**config.mk**
```make
export PLATFORM = asap7
export DESIGN_NAME = sm83_sequencer_flat
export DESIGN_NICKNAME = d
export VERILOG_FILES = /design/src/rtl/sm83_pkg.sv /design/src/rtl/sm83_sequencer_if.sv /design/src/rtl/sm83_tstate_counter.sv /design/src/rtl/sm83_sequencer.sv /design/src/flat_wrapper.sv
export SDC_FILE = /design/constraint.sdc
export NUM_CORES = 1
export LEC_CHECK = 0
export ABC_CLOCK_PERIOD_IN_PS = 190
export BUFFER_PORTS_ARGS = -buffer_cell BUFx2_ASAP7_75t_R
export CORE_UTILIZATION = 47
export CORNER = BC
export CTS_BUF_LIST = BUFx16f_ASAP7_75t_R
export DETAILED_ROUTE_END_ITERATION = 8
export MAX_ROUTING_LAYER = M5
export PLACE_DENSITY = 0.8
export REMOVE_ABC_BUFFERS = 1
export SETUP_SLACK_MARGIN = 50.0
export SYNTH_ARGS = -nofsm -noshare
export SYNTH_HDL_FRONTEND = slang
export SYNTH_SLANG_ARGS = --single-unit
```
**constraint.sdc**
```tcl
# times in ps, capacitances in fF
create_clock -name clk -period 190 [get_ports clk]
set_input_delay 9.5 -clock clk [delete_from_list [all_inputs] [get_ports clk]]
set_output_delay 9.5 -clock clk [all_outputs]
set_load 2 [all_outputs]
```
**src/rtl/sm83_pkg.sv**
```systemverilog
// Shared types and constants for the sm83 cycle sequencer and its datapath.
package sm83_pkg;

  // Data-bus source select driven into the register/bus datapath.
  typedef enum logic [3:0] {
    DB_A    = 4'd0,
    DB_B    = 4'd1,
    DB_C    = 4'd2,
    DB_D    = 4'd3,
    DB_E    = 4'd4,
    DB_H    = 4'd5,
    DB_L    = 4'd6,
    DB_F    = 4'd7,
    DB_MEM  = 4'd8,
    DB_PCH  = 4'd9,
    DB_PCL  = 4'd10,
    DB_SPH  = 4'd11,
    DB_SPL  = 4'd12,
    DB_ALU  = 4'd13,
    DB_IMM  = 4'd14,
    DB_ZERO = 4'd15
  } s_db_t;

  // Address-bus source select; ADDR_HI_* are the 0xFF00-page forms.
  typedef enum logic [2:0] {
    ADDR_PC   = 3'd0,
    ADDR_SP   = 3'd1,
    ADDR_HL   = 3'd2,
    ADDR_BC   = 3'd3,
    ADDR_DE   = 3'd4,
    ADDR_WZ   = 3'd5,
    ADDR_HI_C = 3'd6,
    ADDR_HI_Z = 3'd7
  } s_addr_t;

  // Sequencer top-level state.
  typedef enum logic [1:0] {
    S_FETCH = 2'd0,
    S_EXEC  = 2'd1,
    S_HALT  = 2'd2,
    S_IRQ   = 2'd3
  } seq_state_t;

  // T-state encodings as seen on t_state.
  localparam logic [1:0] T1 = 2'd0;
  localparam logic [1:0] T2 = 2'd1;
  localparam logic [1:0] T3 = 2'd2;
  localparam logic [1:0] T4 = 2'd3;

  localparam logic [2:0] M_CYCLE_MAX = 3'd7;

  // M-cycle index step that sticks at the top value instead of wrapping.
  function automatic logic [2:0] m_inc_sat(input logic [2:0] m);
    return (m == M_CYCLE_MAX) ? m : m + 3'd1;
  endfunction

endpackage

```
**src/rtl/sm83_sequencer_if.sv**
```systemverilog
// Decoder request / datapath control bundle around the sm83 sequencer.
// Handshake: there is no valid/ready pair; the dec_* request is qualified by
// the M-cycle itself and must be held stable from T1 through T4, and every
// control output is valid for the T-state shown on t_state.
interface sm83_sequencer_if;
  import sm83_pkg::*;

  // Decoder request and core status
  s_db_t      dec_db_sel;
  s_addr_t    dec_addr_sel;
  logic       dec_mem_rd;
  logic       dec_mem_wr;
  logic       dec_idu_en;
  logic       dec_last_m;
  logic       dec_halt;
  logic       ir_is_cb;
  logic       ime;
  logic       irq_pending;

  // Sequencer outputs
  logic [1:0] t_state;
  logic [2:0] m_cycle;
  s_db_t      db_sel;
  s_addr_t    addr_sel;
  logic       mem_rd;
  logic       write;
  logic       ir_load;
  logic       reg_we;
  logic       idu_en;
  logic       idu_dec;
  logic       cb_mode;
  logic       halted;
  logic       irq_ack;
  seq_state_t dbg_state;

  modport master (
    input  dec_db_sel, dec_addr_sel, dec_mem_rd, dec_mem_wr, dec_idu_en,
           dec_last_m, dec_halt, ir_is_cb, ime, irq_pending,
    output t_state, m_cycle, db_sel, addr_sel, mem_rd, write, ir_load,
           reg_we, idu_en, idu_dec, cb_mode, halted, irq_ack, dbg_state
  );

  modport slave (
    output dec_db_sel, dec_addr_sel, dec_mem_rd, dec_mem_wr, dec_idu_en,
           dec_last_m, dec_halt, ir_is_cb, ime, irq_pending,
    input  t_state, m_cycle, db_sel, addr_sel, mem_rd, write, ir_load,
           reg_we, idu_en, idu_dec, cb_mode, halted, irq_ack, dbg_state
  );

endinterface

```
**src/rtl/sm83_tstate_counter.sv**
```systemverilog
// Free-running T1..T4 counter; m_end marks T4, the last clock of an M-cycle.
module sm83_tstate_counter
  import sm83_pkg::*;
(
  input  logic       clk,
  input  logic       rst_n,
  output logic [1:0] t_state,
  output logic       m_end
);

  logic [1:0] t_state_q, t_state_d;

  // Next T-state: plain 2-bit wrap, T4 rolls over to T1.
  always_comb begin
    t_state_d = t_state_q + 2'd1;
  end

  // T-state register.
  always_ff @(posedge clk or negedge rst_n) begin
    if (!rst_n) t_state_q <= T1;
    else        t_state_q <= t_state_d;
  end

  assign t_state = t_state_q;
  assign m_end   = (t_state_q == T4);

endmodule

```
**src/rtl/sm83_sequencer.sv**
```systemverilog
// sm83 cycle sequencer: fetch/execute, HALT and interrupt dispatch control.
// All control outputs are combinational from registered state plus the
// decoder request; state, m_cycle and cb_mode only move on the T4->T1 edge.
module sm83_sequencer
  import sm83_pkg::*;
#(
  parameter int IRQ_MCYCLES = 5
) (
  input logic              clk,
  input logic              rst_n,
  sm83_sequencer_if.master bus
);

  localparam logic [2:0] IRQ_LAST_M = 3'(IRQ_MCYCLES - 1);

  logic [1:0] t_state;
  logic       m_end;

  seq_state_t state_q, state_d;
  logic [2:0] m_cycle_q, m_cycle_d;
  logic       cb_mode_q, cb_mode_d;

  s_db_t      db_sel;
  s_addr_t    addr_sel;
  logic       mem_rd;
  logic       write;
  logic       ir_load;
  logic       reg_we;
  logic       idu_en;
  logic       idu_dec;
  logic       irq_ack;

  logic       wr_window;
  logic       irq_take;

  sm83_tstate_counter u_tstate (
    .clk     (clk),
    .rst_n   (rst_n),
    .t_state (t_state),
    .m_end   (m_end)
  );

  // Writes are held off T1 so the address settles first and drop before T4.
  assign wr_window = (t_state == T2) || (t_state == T3);
  // A CB prefix never ends an instruction, so it cannot be interrupted.
  assign irq_take  = bus.dec_last_m & bus.ime & bus.irq_pending & ~bus.ir_is_cb;

  // Next-state and per-T-state control decode.
  always_comb begin
    state_d   = state_q;
    m_cycle_d = m_cycle_q;
    cb_mode_d = cb_mode_q;
    db_sel    = DB_A;
    addr_sel  = ADDR_PC;
    mem_rd    = 1'b0;
    write     = 1'b0;
    ir_load   = 1'b0;
    reg_we    = 1'b0;
    idu_en    = 1'b0;
    idu_dec   = 1'b0;
    irq_ack   = 1'b0;

    case (state_q)
      S_FETCH: begin
        mem_rd  = 1'b1;
        ir_load = m_end;
        idu_en  = m_end;
        if (m_end) begin
          state_d   = S_EXEC;
          m_cycle_d = 3'd0;
        end
      end

      S_EXEC: begin
        db_sel = bus.dec_db_sel;
        reg_we = m_end;
        if (bus.dec_last_m) begin
          if (irq_take) begin
            // Final ALU/writeback still happens, but no opcode fetch.
            if (m_end) state_d = S_IRQ;
          end else begin
            // Overlapped fetch of the next opcode from PC.
            mem_rd  = 1'b1;
            ir_load = m_end;
            idu_en  = m_end;
            if (m_end && bus.dec_halt) state_d = S_HALT;
          end
          if (m_end) begin
            m_cycle_d = 3'd0;
            cb_mode_d = bus.ir_is_cb;
          end
        end else begin
          addr_sel = bus.dec_addr_sel;
          mem_rd   = bus.dec_mem_rd;
          write    = bus.dec_mem_wr & wr_window;
          idu_en   = bus.dec_idu_en & m_end;
          if (m_end) m_cycle_d = m_inc_sat(m_cycle_q);
        end
      end

      S_HALT: begin
        // IR already holds the opcode after HALT; leave via EXEC without a fetch.
        if (m_end && bus.irq_pending) begin
          state_d   = bus.ime ? S_IRQ : S_EXEC;
          m_cycle_d = 3'd0;
        end
      end

      S_IRQ: begin
        // Push PC high then low onto the stack, pre-decrementing SP.
        case (m_cycle_q)
          3'd1: begin
            addr_sel = ADDR_SP;
            idu_dec  = m_end;
          end
          3'd2: begin
            addr_sel = ADDR_SP;
            db_sel   = DB_PCH;
            write    = wr_window;
            idu_dec  = m_end;
          end
          3'd3: begin
            addr_sel = ADDR_SP;
            db_sel   = DB_PCL;
            write    = wr_window;
          end
          default: ;
        endcase
        if (m_cycle_q == IRQ_LAST_M) begin
          irq_ack = m_end;
          if (m_end) begin
            state_d   = S_FETCH;
            m_cycle_d = 3'd0;
          end
        end else if (m_end) begin
          m_cycle_d = m_cycle_q + 3'd1;
        end
      end

      default: begin
        state_d = S_FETCH;
      end
    endcase
  end

  // Sequencer state registers.
  always_ff @(posedge clk or negedge rst_n) begin
    if (!rst_n) begin
      state_q   <= S_FETCH;
      m_cycle_q <= 3'd0;
      cb_mode_q <= 1'b0;
    end else begin
      state_q   <= state_d;
      m_cycle_q <= m_cycle_d;
      cb_mode_q <= cb_mode_d;
    end
  end

  assign bus.t_state   = t_state;
  assign bus.m_cycle   = m_cycle_q;
  assign bus.db_sel    = db_sel;
  assign bus.addr_sel  = addr_sel;
  // Reset state is S_FETCH; keep the read quiet until reset is released.
  assign bus.mem_rd    = mem_rd & rst_n;
  assign bus.write     = write;
  assign bus.ir_load   = ir_load;
  assign bus.reg_we    = reg_we;
  assign bus.idu_en    = idu_en;
  assign bus.idu_dec   = idu_dec;
  assign bus.cb_mode   = cb_mode_q;
  assign bus.halted    = (state_q == S_HALT);
  assign bus.irq_ack   = irq_ack;
  assign bus.dbg_state = state_q;

endmodule

```
**src/flat_wrapper.sv**
```systemverilog
// flat-port wrapper written by rule: the top's interface ports become plain ports
module sm83_sequencer_flat import sm83_pkg::*;
#(
  parameter int IRQ_MCYCLES = 5
)
  (clk, rst_n, bus_dec_db_sel, bus_dec_addr_sel, bus_dec_mem_rd, bus_dec_mem_wr, bus_dec_idu_en, bus_dec_last_m, bus_dec_halt, bus_ir_is_cb, bus_ime, bus_irq_pending, bus_t_state, bus_m_cycle, bus_db_sel, bus_addr_sel, bus_mem_rd, bus_write, bus_ir_load, bus_reg_we, bus_idu_en, bus_idu_dec, bus_cb_mode, bus_halted, bus_irq_ack, bus_dbg_state);
  sm83_sequencer_if bus_i ();
  input logic clk;
  input logic rst_n;
  input wire logic [$bits(bus_i.dec_db_sel)-1:0] bus_dec_db_sel;
  input wire logic [$bits(bus_i.dec_addr_sel)-1:0] bus_dec_addr_sel;
  input wire logic [$bits(bus_i.dec_mem_rd)-1:0] bus_dec_mem_rd;
  input wire logic [$bits(bus_i.dec_mem_wr)-1:0] bus_dec_mem_wr;
  input wire logic [$bits(bus_i.dec_idu_en)-1:0] bus_dec_idu_en;
  input wire logic [$bits(bus_i.dec_last_m)-1:0] bus_dec_last_m;
  input wire logic [$bits(bus_i.dec_halt)-1:0] bus_dec_halt;
  input wire logic [$bits(bus_i.ir_is_cb)-1:0] bus_ir_is_cb;
  input wire logic [$bits(bus_i.ime)-1:0] bus_ime;
  input wire logic [$bits(bus_i.irq_pending)-1:0] bus_irq_pending;
  output wire logic [$bits(bus_i.t_state)-1:0] bus_t_state;
  output wire logic [$bits(bus_i.m_cycle)-1:0] bus_m_cycle;
  output wire logic [$bits(bus_i.db_sel)-1:0] bus_db_sel;
  output wire logic [$bits(bus_i.addr_sel)-1:0] bus_addr_sel;
  output wire logic [$bits(bus_i.mem_rd)-1:0] bus_mem_rd;
  output wire logic [$bits(bus_i.write)-1:0] bus_write;
  output wire logic [$bits(bus_i.ir_load)-1:0] bus_ir_load;
  output wire logic [$bits(bus_i.reg_we)-1:0] bus_reg_we;
  output wire logic [$bits(bus_i.idu_en)-1:0] bus_idu_en;
  output wire logic [$bits(bus_i.idu_dec)-1:0] bus_idu_dec;
  output wire logic [$bits(bus_i.cb_mode)-1:0] bus_cb_mode;
  output wire logic [$bits(bus_i.halted)-1:0] bus_halted;
  output wire logic [$bits(bus_i.irq_ack)-1:0] bus_irq_ack;
  output wire logic [$bits(bus_i.dbg_state)-1:0] bus_dbg_state;
  assign bus_i.dec_db_sel = bus_dec_db_sel;
  assign bus_i.dec_addr_sel = bus_dec_addr_sel;
  assign bus_i.dec_mem_rd = bus_dec_mem_rd;
  assign bus_i.dec_mem_wr = bus_dec_mem_wr;
  assign bus_i.dec_idu_en = bus_dec_idu_en;
  assign bus_i.dec_last_m = bus_dec_last_m;
  assign bus_i.dec_halt = bus_dec_halt;
  assign bus_i.ir_is_cb = bus_ir_is_cb;
  assign bus_i.ime = bus_ime;
  assign bus_i.irq_pending = bus_irq_pending;
  assign bus_t_state = bus_i.t_state;
  assign bus_m_cycle = bus_i.m_cycle;
  assign bus_db_sel = bus_i.db_sel;
  assign bus_addr_sel = bus_i.addr_sel;
  assign bus_mem_rd = bus_i.mem_rd;
  assign bus_write = bus_i.write;
  assign bus_ir_load = bus_i.ir_load;
  assign bus_reg_we = bus_i.reg_we;
  assign bus_idu_en = bus_i.idu_en;
  assign bus_idu_dec = bus_i.idu_dec;
  assign bus_cb_mode = bus_i.cb_mode;
  assign bus_halted = bus_i.halted;
  assign bus_irq_ack = bus_i.irq_ack;
  assign bus_dbg_state = bus_i.dbg_state;
  sm83_sequencer #(.IRQ_MCYCLES(IRQ_MCYCLES)) u_core (.clk(clk), .rst_n(rst_n), .bus(bus_i));
endmodule
```
==> results.json, run 1 <==
{
  "status": "completed",
  "grt_pass1_wl_microns": 544,
  "cp_data_arrival_time_ps": 208,
  "setup_viol": 0,
  "synth_comb_area_leader": "compound AO/OA/AOI/OAI gates",
  "dieArea_sq_um": 46.1,
  "grt_use_total": 0.127,
  "peakVddDrop_uv": 17700,
  "ys.warnings.count": 1,
  "gr-total-overflow": 0,
  "syn_avg_cell_area_sq_um": 0.119,
  "grt_max_degree": 10,
  "io_pins": 40,
  "synth_xor_area_frac": 0.0149,
  "clock-sinks": 8,
  "clkLatencyLatePin_ps": 27,
  "synthAdderAreaFrac": 0,
  "htree_levels": 1,
  "end_kind": "flop",
  "ys.flop_type": "DFFASRHQNx1",
  "yosysSeqAreaShare": 0.281,
  "worst_pin_slew_ps": 41.2,
  "clk_pin_slew_worst_paths_ps": 6,
  "area_growth_pct": 75.8,
  "cts_tree": "built",
  "criticalPathCategory": "flop to flop",
  "critPathLaunchType": "flop",
  "fmax_mhz": 5370,
  "synth_most_common_cell": "INVx1",
  "path_delay_family": "compound AO/OA/AOI/OAI gates",
  "n_antenna_cell": 0,
  "netlist_area_sq_um": 10.8,
  "hold_depth": 2,
  "cap_violations": 0,
  "wl_m4_microns": 35,
  "routed_via_density": 5.88,
  "nets": 182,
  "pwr_density_cell_nw_per_um2": 44700,
  "drive_gt1_frac": 0.620,
  "rsz0062_at_grt": "yes",
  "drt_pass1_iterations": 4,
  "core_sq_um": 21.8,
  "fin_crit_sh": 0.980,
  "utilization": 0.870,
  "hpwl_microns": 224,
  "ys_top_cells_by_count": "INVx1, AND3x1, AO21x1, DFFASRHQNx1, NAND2x1",
  "critical-path-slowest-cell": "DFFASRHQNx1",
  "ant_nets": 0,
  "ys_ff_latch": 8,
  "maxSlewViolCount": 0,
  "whs_ps": 0.481,
  "die_h_microns": 6.79,
  "rrSetupSlack_ps": 4,
  "cts_root_buf": "BUFx16f",
  "gp_congestion": 0.574,
  "finalPower_mw": 0.848,
  "syn_inst": 91,
  "row_count": 17,
  "hold_viol": 0,
  "async_flop_share": 1.00,
  "drc": 0,
  "whs_endpoint": "u_core.bus.cb_mode$_DFFE_PN0P_",
  "placed_area_sq_um": 15.0,
  "synth_area_leaders": "DFFASRHQNx1, AND3x1, AO21x1",
  "r2r_start": "u_core.bus.dbg_state[1]$_DFFE_PN0P_",
  "cpPeakStageDelay_ps": 45,
  "skew_ps": 0.840,
  "ff2ff_path_depth": 6,
  "port_buffers": 39,
  "grt_pass1_vias": 1152,
  "cts_buffers": 3,
  "wl_m2_microns": 115,
  "synth_top_area_share": 0.281,
  "synth_compound_area_frac": 0.315,
  "min_period_ps": 186,
  "synth_top_cell_by_area": "DFFASRHQNx1",
  "min_from": "bus_ir_is_cb",
  "critPathBufInv": 1,
  "cp.required_ps": 212,
  "p_leak_nw": 12.4,
  "r2r-end": "u_core.bus.m_cycle[2]$_DFFE_PN0P_",
  "yosys.cell_types.count": 28,
  "path_max_fanout": 4,
  "route.m3.wl_microns": 167,
  "cts_buffer_depth": 2,
  "initial_core_util": 0.495,
  "min_path_type": "input port to flop",
  "yosys.area_share.simple": 0.254,
  "vias": 1158,
  "fin_area_sq_um": 19.0,
  "wirelength_microns": 345,
  "die_x_microns": 6.79,
  "path_cells": "BUFx3 > OR2x2 > OA21x2 > AO221x2 > AO21x1 > AO222x2",
  "relSlewSlack": 0.871,
  "drt_iter0_markers": 24,
  "wire_per_inst_microns": 1.75
}
logic make-up (layout without fill, tap and decap cells):
kind of cell    count (synthesis)  in the layout
xor+xnor                        1              1
buf+inv                        21             86
simple gates                   31             31
flops                           8              8
compound gates                 29             29
other cells                     1              8
state kept, by name, indices dropped and copies added, names as in the netlist:
signal                   count
u_core.bus.cb_mode           1
u_core.bus.dbg_state         2
u_core.bus.m_cycle           3
u_core.u_tstate.t_state      2
timing repair:
action,4_1_cts,5_1_grt
pin swaps,14,5
hold endpoints to repair,8,0
endpoints found under the setup margin,21,21
resized for setup,31,4
hold buffers,2,0
setup buffers,16,3
layout by cell type (no fill, tap or decap), types with 2 or more instances in the layout:
master,netlist,routed
AND2x2,6,4
AND2x4,0,2
AND3x1,8,7
AO21x1,8,8
AO22x1,2,2
AO32x1,3,3
AOI21x1,2,2
BUFx16f,0,3
BUFx2,4,31
BUFx3,0,26
BUFx6f,3,11
DFFASRHQNx1,8,8
INVx1,12,10
NAND2x1,7,5
NAND2x2,0,2
NOR2x1,5,4
OA211x2,2,2
OA21x2,6,6
OR2x2,2,2
TIEHIx1,1,8
worst max path at each step:
| stage | start | endpoint | slack (ps) | depth (start not counted) |
|---|---|---|---|---|
| final | u_core.bus.dbg_state[1]$_DFFE_PN0P_ | u_core.bus.m_cycle[2]$_DFFE_PN0P_ | 4 | 6 |
| after global routing | u_core.bus.dbg_state[1]$_DFFE_PN0P_ | u_core.bus.m_cycle[2]$_DFFE_PN0P_ | 2 | 6 |
| after CTS | u_core.bus.dbg_state[1]$_DFFE_PN0P_ | u_core.bus.m_cycle[2]$_DFFE_PN0P_ | 7 | 6 |
| after detailed placement | u_core.bus.dbg_state[1]$_DFFE_PN0P_ | u_core.bus.m_cycle[2]$_DFFE_PN0P_ | 3 | 5 |
| after global placement | u_core.bus.dbg_state[1]$_DFFE_PN0P_ | u_core.bus.m_cycle[2]$_DFFE_PN0P_ | 6 | 5 |
| after floorplan | u_core.bus.dbg_state[1]$_DFFE_PN0P_ | u_core.bus.m_cycle[2]$_DFFE_PN0P_ | -12 | 5 |
stage by stage:
stage / worst slack, ps / TNS [ps] / std cells
detailed placement: 2.96 / 0 / 173
CTS: 7.06 / 0 / 194
global route: 1.96 / 0 / 197
floorplan: -12.3 / -14.8 / 91
finish: 3.77 / 0 / 197
global placement: 6.40 / 0 / 173
area by class of cell:
class / count / area (sq um)
well taps: 34 / 0.991
inverters: 14 / 0.773
repair buffers: 69 / 6.25
multi-input cells: 61 / 6.60
tie cells: 8 / 0.350
flip-flops and latches: 8 / 3.03
fillers: 85 / 2.84
clock buffers: 3 / 0.962
per-layer routing:
metal	part of all wire	vias to the layer above	track usage
M7	0	-	-
M3	0.48	101	0.201
M2	0.33	583	0.205
M6	0	0	-
M4	0.10	25	0.0231
M5	0.078	0	0.0463
M1	-	449	-
where the power goes:
group	switching, mW	total [mW]	internal, mW
sequential	0.0124	0.0983	0.0858
clock	0.0347	0.178	0.143
combinational	0.257	0.572	0.315
Note: power is estimated with default switching activity, not from simulation.
==> inputs of run 2 (changes only) <==
- PLACE_DENSITY: 0.8 -> default
- PLACE_DENSITY_LB_ADDON: default -> 0.3
==> run 2 against run 1 <==
- combinational power grew 5.9%
- power rose by 4.4%
- final cell count increased by 3.6%
- clock power barely moved
- non-clock buffer count is 7 higher
- global-route usage increased by 0.98 points
- sequential power increased by 4%
- die area unchanged
- first-iteration DRC count up 8.3%
- critical endpoint unchanged
- worst hold slack better by 8.7 ps
- largest cell class is now non-clock buffers
- via count up 9.8%
- clock-buffer cell count is the same
- critical path type unchanged
==> results.json, run 2 (synthesized netlist as in run 1, its figures left out) <==
{
  "status": "completed",
  "placed_area_sq_um": 15.1,
  "net-switching-power_mw": 0.320,
  "wire_per_inst_microns": 2.04,
  "die_x_microns": 6.79,
  "drt_pass1_iterations": 4,
  "hold_viol": 0,
  "clock-sinks": 8,
  "cts_buffers": 3,
  "hpwl_microns": 237,
  "whs_ps": 9.21,
  "critPathBufInv": 2,
  "pwr_density_cell_nw_per_um2": 44900,
  "area_growth_pct": 82.8,
  "cts_root_buf": "BUFx16f",
  "ff2ff_path_depth": 6,
  "path_max_fanout": 4,
  "core_sq_um": 21.8,
  "fmax_mhz": 5390,
  "port_buffers": 39,
  "routed_via_density": 6.24,
  "clkLatencyLatePin_ps": 27,
  "critPathLaunchType": "flop",
  "gr-total-overflow": 0,
  "worst_pin_slew_ps": 48.5,
  "cts_tree": "built",
  "min_path_type": "input port to async pin",
  "relSlewSlack": 0.849,
  "htree_levels": 1,
  "cap_violations": 0,
  "fin_area_sq_um": 19.7,
  "fin_crit_sh": 0.977,
  "end_kind": "flop",
  "skew_ps": 0.942,
  "utilization": 0.904,
  "ant_nets": 0,
  "cp.required_ps": 212,
  "seqPwrFrac": 0.115,
  "nets": 189,
  "cts_buffer_depth": 2,
  "grt_pass1_vias": 1186,
  "grt_max_degree": 10,
  "dp.cells": 174,
  "switching_share": 0.361,
  "dieArea_sq_um": 46.1,
  "nFillCells": 80,
  "p_leak_nw": 13.1,
  "grt_pass1_wl_microns": 581,
  "largest_reg_flops": 3,
  "rsz0062_at_grt": "yes",
  "min_period_ps": 186,
  "n_antenna_cell": 0,
  "r2r-end": "u_core.bus.m_cycle[2]$_DFFE_PN0P_",
  "setup_viol": 0,
  "path_cells": "BUFx3 > INVx4 > OA211x2 > AO221x2 > AO21x1 > AO222x2",
  "path_delay_family": "compound AO/OA/AOI/OAI gates",
  "gp_congestion": 0.552,
  "final_cell_mix": "BUFx3, BUFx2, INVx1",
  "critical-path-slowest-cell": "DFFASRHQNx1",
  "r2r_start": "u_core.bus.dbg_state[1]$_DFFE_PN0P_",
  "finalPower_mw": 0.885,
  "cp_data_arrival_time_ps": 207,
  "maxSlewViolCount": 0,
  "initial_core_util": 0.495,
  "grt_use_total": 0.137,
  "p_int_mw": 0.565,
  "final_common_cell": "BUFx3",
  "rrSetupSlack_ps": 4,
  "final_cells": 204,
  "row_count": 17,
  "criticalPathCategory": "flop to flop",
  "pwr-share-comb": 0.685,
  "wirelength_microns": 416,
  "io_pins": 40,
  "drive_gt1_frac": 0.647,
  "die_h_microns": 6.79,
  "peakVddDrop_uv": 17300,
  "clk_pin_slew_worst_paths_ps": 6,
  "vias": 1272,
  "cpPeakStageDelay_ps": 48,
  "clockPowerShare": 0.200,
  "drt_iter0_markers": 26,
  "drc": 0
}
==> run 2: stage by stage <==
stage / setup TNS (ps) / setup WS (ps)
detailed placement: 0 / 6.12
CTS: 0 / 9.05
floorplan: -14.8 / -12.3
global placement: 0 / 8.65
global route: 0 / 1.42
finish: 0 / 4.45
==> run 2: worst max path at each step <==
stage / slack, ps / to / cells past startpoint / startpoint
floorplan: -12 / u_core.bus.m_cycle[2]$_DFFE_PN0P_ / 5 / u_core.bus.dbg_state[1]$_DFFE_PN0P_
detailed placement: 6 / u_core.bus.m_cycle[2]$_DFFE_PN0P_ / 5 / u_core.bus.dbg_state[1]$_DFFE_PN0P_
CTS: 9 / u_core.bus.m_cycle[2]$_DFFE_PN0P_ / 6 / u_core.bus.dbg_state[1]$_DFFE_PN0P_
global placement: 9 / u_core.bus.m_cycle[2]$_DFFE_PN0P_ / 5 / u_core.bus.dbg_state[1]$_DFFE_PN0P_
finish: 4 / u_core.bus.m_cycle[2]$_DFFE_PN0P_ / 6 / u_core.bus.dbg_state[1]$_DFFE_PN0P_
global route: 1 / u_core.bus.m_cycle[2]$_DFFE_PN0P_ / 6 / u_core.bus.dbg_state[1]$_DFFE_PN0P_
==> run 2: worst register-to-register path, stage delays in order (launching register included) <==
cell	delay, ps
DFFASRHQNx1	48
BUFx3	20
INVx4	6
OA211x2	28
AO221x2	32
AO21x1	18
AO222x2	29
==> run 2: timing repair <==
item / in CTS / in global routing
pin swaps: 13 / 12
endpoints found under the setup margin: 22 / 21
endpoints found under the hold margin: 9 / 0
gates resized for setup: 35 / 8
cloned: 0 / 0
setup buffers: 17 / 7
hold buffers: 3 / 0
==> run 2: power by group through the flow <==
| stage | Clock [mW] | Combinational, mW | Sequential, mW |
|---|---|---|---|
| after floorplan | 0 | 0.226 | 0.135 |
| after global placement | 0 | 0.366 | 0.114 |
| after detailed placement | 0 | 0.368 | 0.115 |
| after CTS | 0.177 | 0.532 | 0.101 |
| after global routing | 0.182 | 0.620 | 0.102 |
| final | 0.177 | 0.606 | 0.102 |
==> run 2: area by class of cell <==
class | count | area, sq um | area share
tap | 34 | 0.991 | 0.0503
sequential | 8 | 3.03 | 0.154
clock buffer | 3 | 0.962 | 0.0488
tie | 8 | 0.350 | 0.0177
inverter | 14 | 0.744 | 0.0377
multi-input combinational | 61 | 6.78 | 0.344
timing repair buffer | 76 | 6.87 | 0.348
==> run 2: per-layer routing <==
layer	up-vias	track usage	routed length [microns]
M1	463	-	-
M2	640	0.207	128
M3	140	0.226	214
M4	29	0.0404	56
M5	0	0.0355	16
M6	0	-	0
M7	-	-	0
==> inputs of run 3 (changes only) <==
- ABC_AREA: default -> 1
- CORE_UTILIZATION: 47 -> 50
==> run 3 against run 2 <==
- clock-buffer cell count did not move
- sequential power fell by 6%
- synthesized cell count increased by 23%
- global-route usage decreased by 1.5 points
- clock power about the same
- non-clock buffer count decreased by 7
- fmax rose by 1.2%
- critical path type is now flop to output pin
- largest cell class is now multi-input gates
- largest power group unchanged
==> results.json, run 3 <==
{
  "hpwl_microns": 256,
  "final_common_cell": "BUFx2",
  "port_buffers": 39,
  "cts_buffers": 3,
  "syn_avg_cell_area_sq_um": 0.123,
  "clk_pin_slew_worst_paths_ps": 6,
  "clock-sinks": 8,
  "wire_per_inst_microns": 1.80,
  "area_growth_pct": 60.1,
  "wirelength_microns": 405,
  "largest_reg_flops": 3,
  "routed_via_density": 6.00,
  "tns_ps": 0,
  "maxSlewViolCount": 0,
  "hold_viol": 0,
  "criticalPathCategory": "flop to output pin",
  "grt.m3_usage": 0.197,
  "ys_ff_latch": 8,
  "worst_pin_slew_ps": 43.0,
  "end_kind": "output pin",
  "fin_crit_sh": 0.965,
  "top_usage_layer": "M2",
  "path_common_cell": "BUFx6f",
  "utilization": 0.828,
  "io_pins": 40,
  "initial_core_util": 0.518,
  "min_path_type": "input port to async pin",
  "pwr_density_cell_nw_per_um2": 40100,
  "wl_m2_microns": 124,
  "peakVddDrop_uv": 20000,
  "die_h_microns": 7.25,
  "ant_nets": 0,
  "die_x_microns": 7.25,
  "wl_m4_microns": 58,
  "async_flop_share": 1.00,
  "cp_data_arrival_time_ps": 174,
  "clkLatencyLatePin_ps": 27,
  "htree_levels": 1,
  "dieArea_sq_um": 52.5,
  "drt_iter0_markers": 9,
  "rsz0062_at_grt": "yes",
  "skew_ps": 1.22,
  "cpPeakStageDelay_ps": 41,
  "critPathBufInv": 4,
  "grt_pass1_wl_microns": 603,
  "n_antenna_cell": 0,
  "yosys.cell_types.count": 26,
  "setup_viol": 0,
  "ys.warnings.count": 1,
  "path_delay_family": "buffers and inverters",
  "yosysSeqAreaShare": 0.220,
  "relSlewSlack": 0.866,
  "final_cell_mix": "BUFx2, BUFx3, OAI21x1",
  "critPathLaunchType": "flop",
  "path_max_fanout": 3,
  "ys.flop_type": "DFFASRHQNx1",
  "syn_inst": 112,
  "route.m3.wl_microns": 201,
  "synth_area_leaders": "DFFASRHQNx1, OAI21x1, NAND2x1",
  "use_m4": 0.0211,
  "drc": 0,
  "gp_congestion": 0.515,
  "cap_violations": 0,
  "grt_max_degree": 9,
  "gr-total-overflow": 0,
  "min_period_ps": 183,
  "use_m2": 0.205,
  "synth_top_cell_by_area": "DFFASRHQNx1",
  "status": "completed",
  "nets": 206,
  "row_count": 19,
  "netlist_area_sq_um": 13.8,
  "ys_top_cells_by_count": "NAND2x1, OAI21x1, INVx1, NOR2x1",
  "synth_top_area_share": 0.220,
  "drive_gt1_frac": 0.551,
  "path_cells": "BUFx6f > INVx11 > NOR2x2 > BUFx6f > AND3x4 > AOI22x1 > OAI21x1 > BUFx3",
  "cts_buffer_depth": 2,
  "grt_pass1_vias": 1231,
  "cts_root_buf": "BUFx16f",
  "core_sq_um": 26.6,
  "critical-path-slowest-cell": "DFFASRHQNx1",
  "cp.required_ps": 181,
  "fmax_mhz": 5450,
  "vias": 1349,
  "p_leak_nw": 15.1,
  "grt_use_total": 0.122,
  "drt_pass1_iterations": 2,
  "cts_tree": "built"
}
run 3: area by class of cell:
cell class	instances	area, sq um
Clock buffer	3	0.962
Fill cell	119	4.56
Inverter	16	1.05
Multi-Input combinational cell	83	9.37
Sequential cell	8	3.03
Tap cell	38	1.11
Tie cell	8	0.350
Timing Repair Buffer	69	6.15
run 3: power by group:
group / total [mW] / switching (mW) / internal (mW)
combinational: 0.607 / 0.324 / 0.283
sequential: 0.0955 / 0.0148 / 0.0806
clock: 0.180 / 0.0369 / 0.143
total: 0.883 / 0.376 / 0.507
run 3: worst min-delay path: stages:
cell and delay (ps):
BUFx2 10, BUFx2 13, BUFx2 21
run 3: path summary, 6_finish.rpt:
| kind | start | end | slack (ps) | depth (start not counted) |
|---|---|---|---|---|
| worst max-delay path | u_core.bus.dbg_state[1]$_DFFE_PN0P_ | bus_idu_en | 7 | 8 |
| worst min-delay path | rst_n | u_core.bus.cb_mode$_DFFE_PN0P_ | 7 | 3 |
| worst max register to register | u_core.bus.dbg_state[1]$_DFFE_PN0P_ | u_core.bus.dbg_state[1]$_DFFE_PN0P_ | 15 | 9 |
| worst min register to register | u_core.bus.cb_mode$_DFFE_PN0P_ | u_core.bus.cb_mode$_DFFE_PN0P_ | 54 | 2 |
| max in group asynchronous | rst_n | u_core.u_tstate.t_state[0]$_DFF_PN0_ | 172 | 3 |
| min in group clk | bus_ir_is_cb | u_core.bus.cb_mode$_DFFE_PN0P_ | 12 | 3 |
run 3: cells by family after synthesis:
group	Yosys count	share of synthesized area
buf+inv	20	0.129
xor+xnor	3	0.0350
compound gates	34	0.283
other cells	1	0.00318
simple gates	46	0.329
flops	8	0.220
run 3: metrics by stage:
stage | hold WS [ps] | worst slack (ps) | instances | power (mW) | cell area, sq um
floorplan | -7.40 | -16.1 | 115 | 0.445 | 13.3
global route | 7.16 | 1.48 | 225 | 0.910 | 22.0
CTS | 7.64 | 9.82 | 222 | 0.862 | 21.5
finish | 7.18 | 6.67 | 225 | 0.883 | 22.0
detailed placement | 14.3 | 12.0 | 196 | 0.548 | 17.6
global placement | 14.4 | 14.7 | 196 | 0.541 | 17.6
run 3: routing by layer:
| layer | up-vias | part of all wire |
|---|---|---|
| M1 | 509 | - |
| M7 | - | 0 |
| M3 | 112 | 0.50 |
| M2 | 702 | 0.31 |
| M4 | 26 | 0.14 |
| M6 | 0 | 0 |
| M5 | 0 | 0.049 |
run 3: repair_timing:
item,in CTS,in global routing
endpoints found under the setup margin,22,23
hold endpoints to repair,9,0
hold buffers,3,0
setup buffers,20,3
pin swaps,10,8
gates resized for setup,24,9
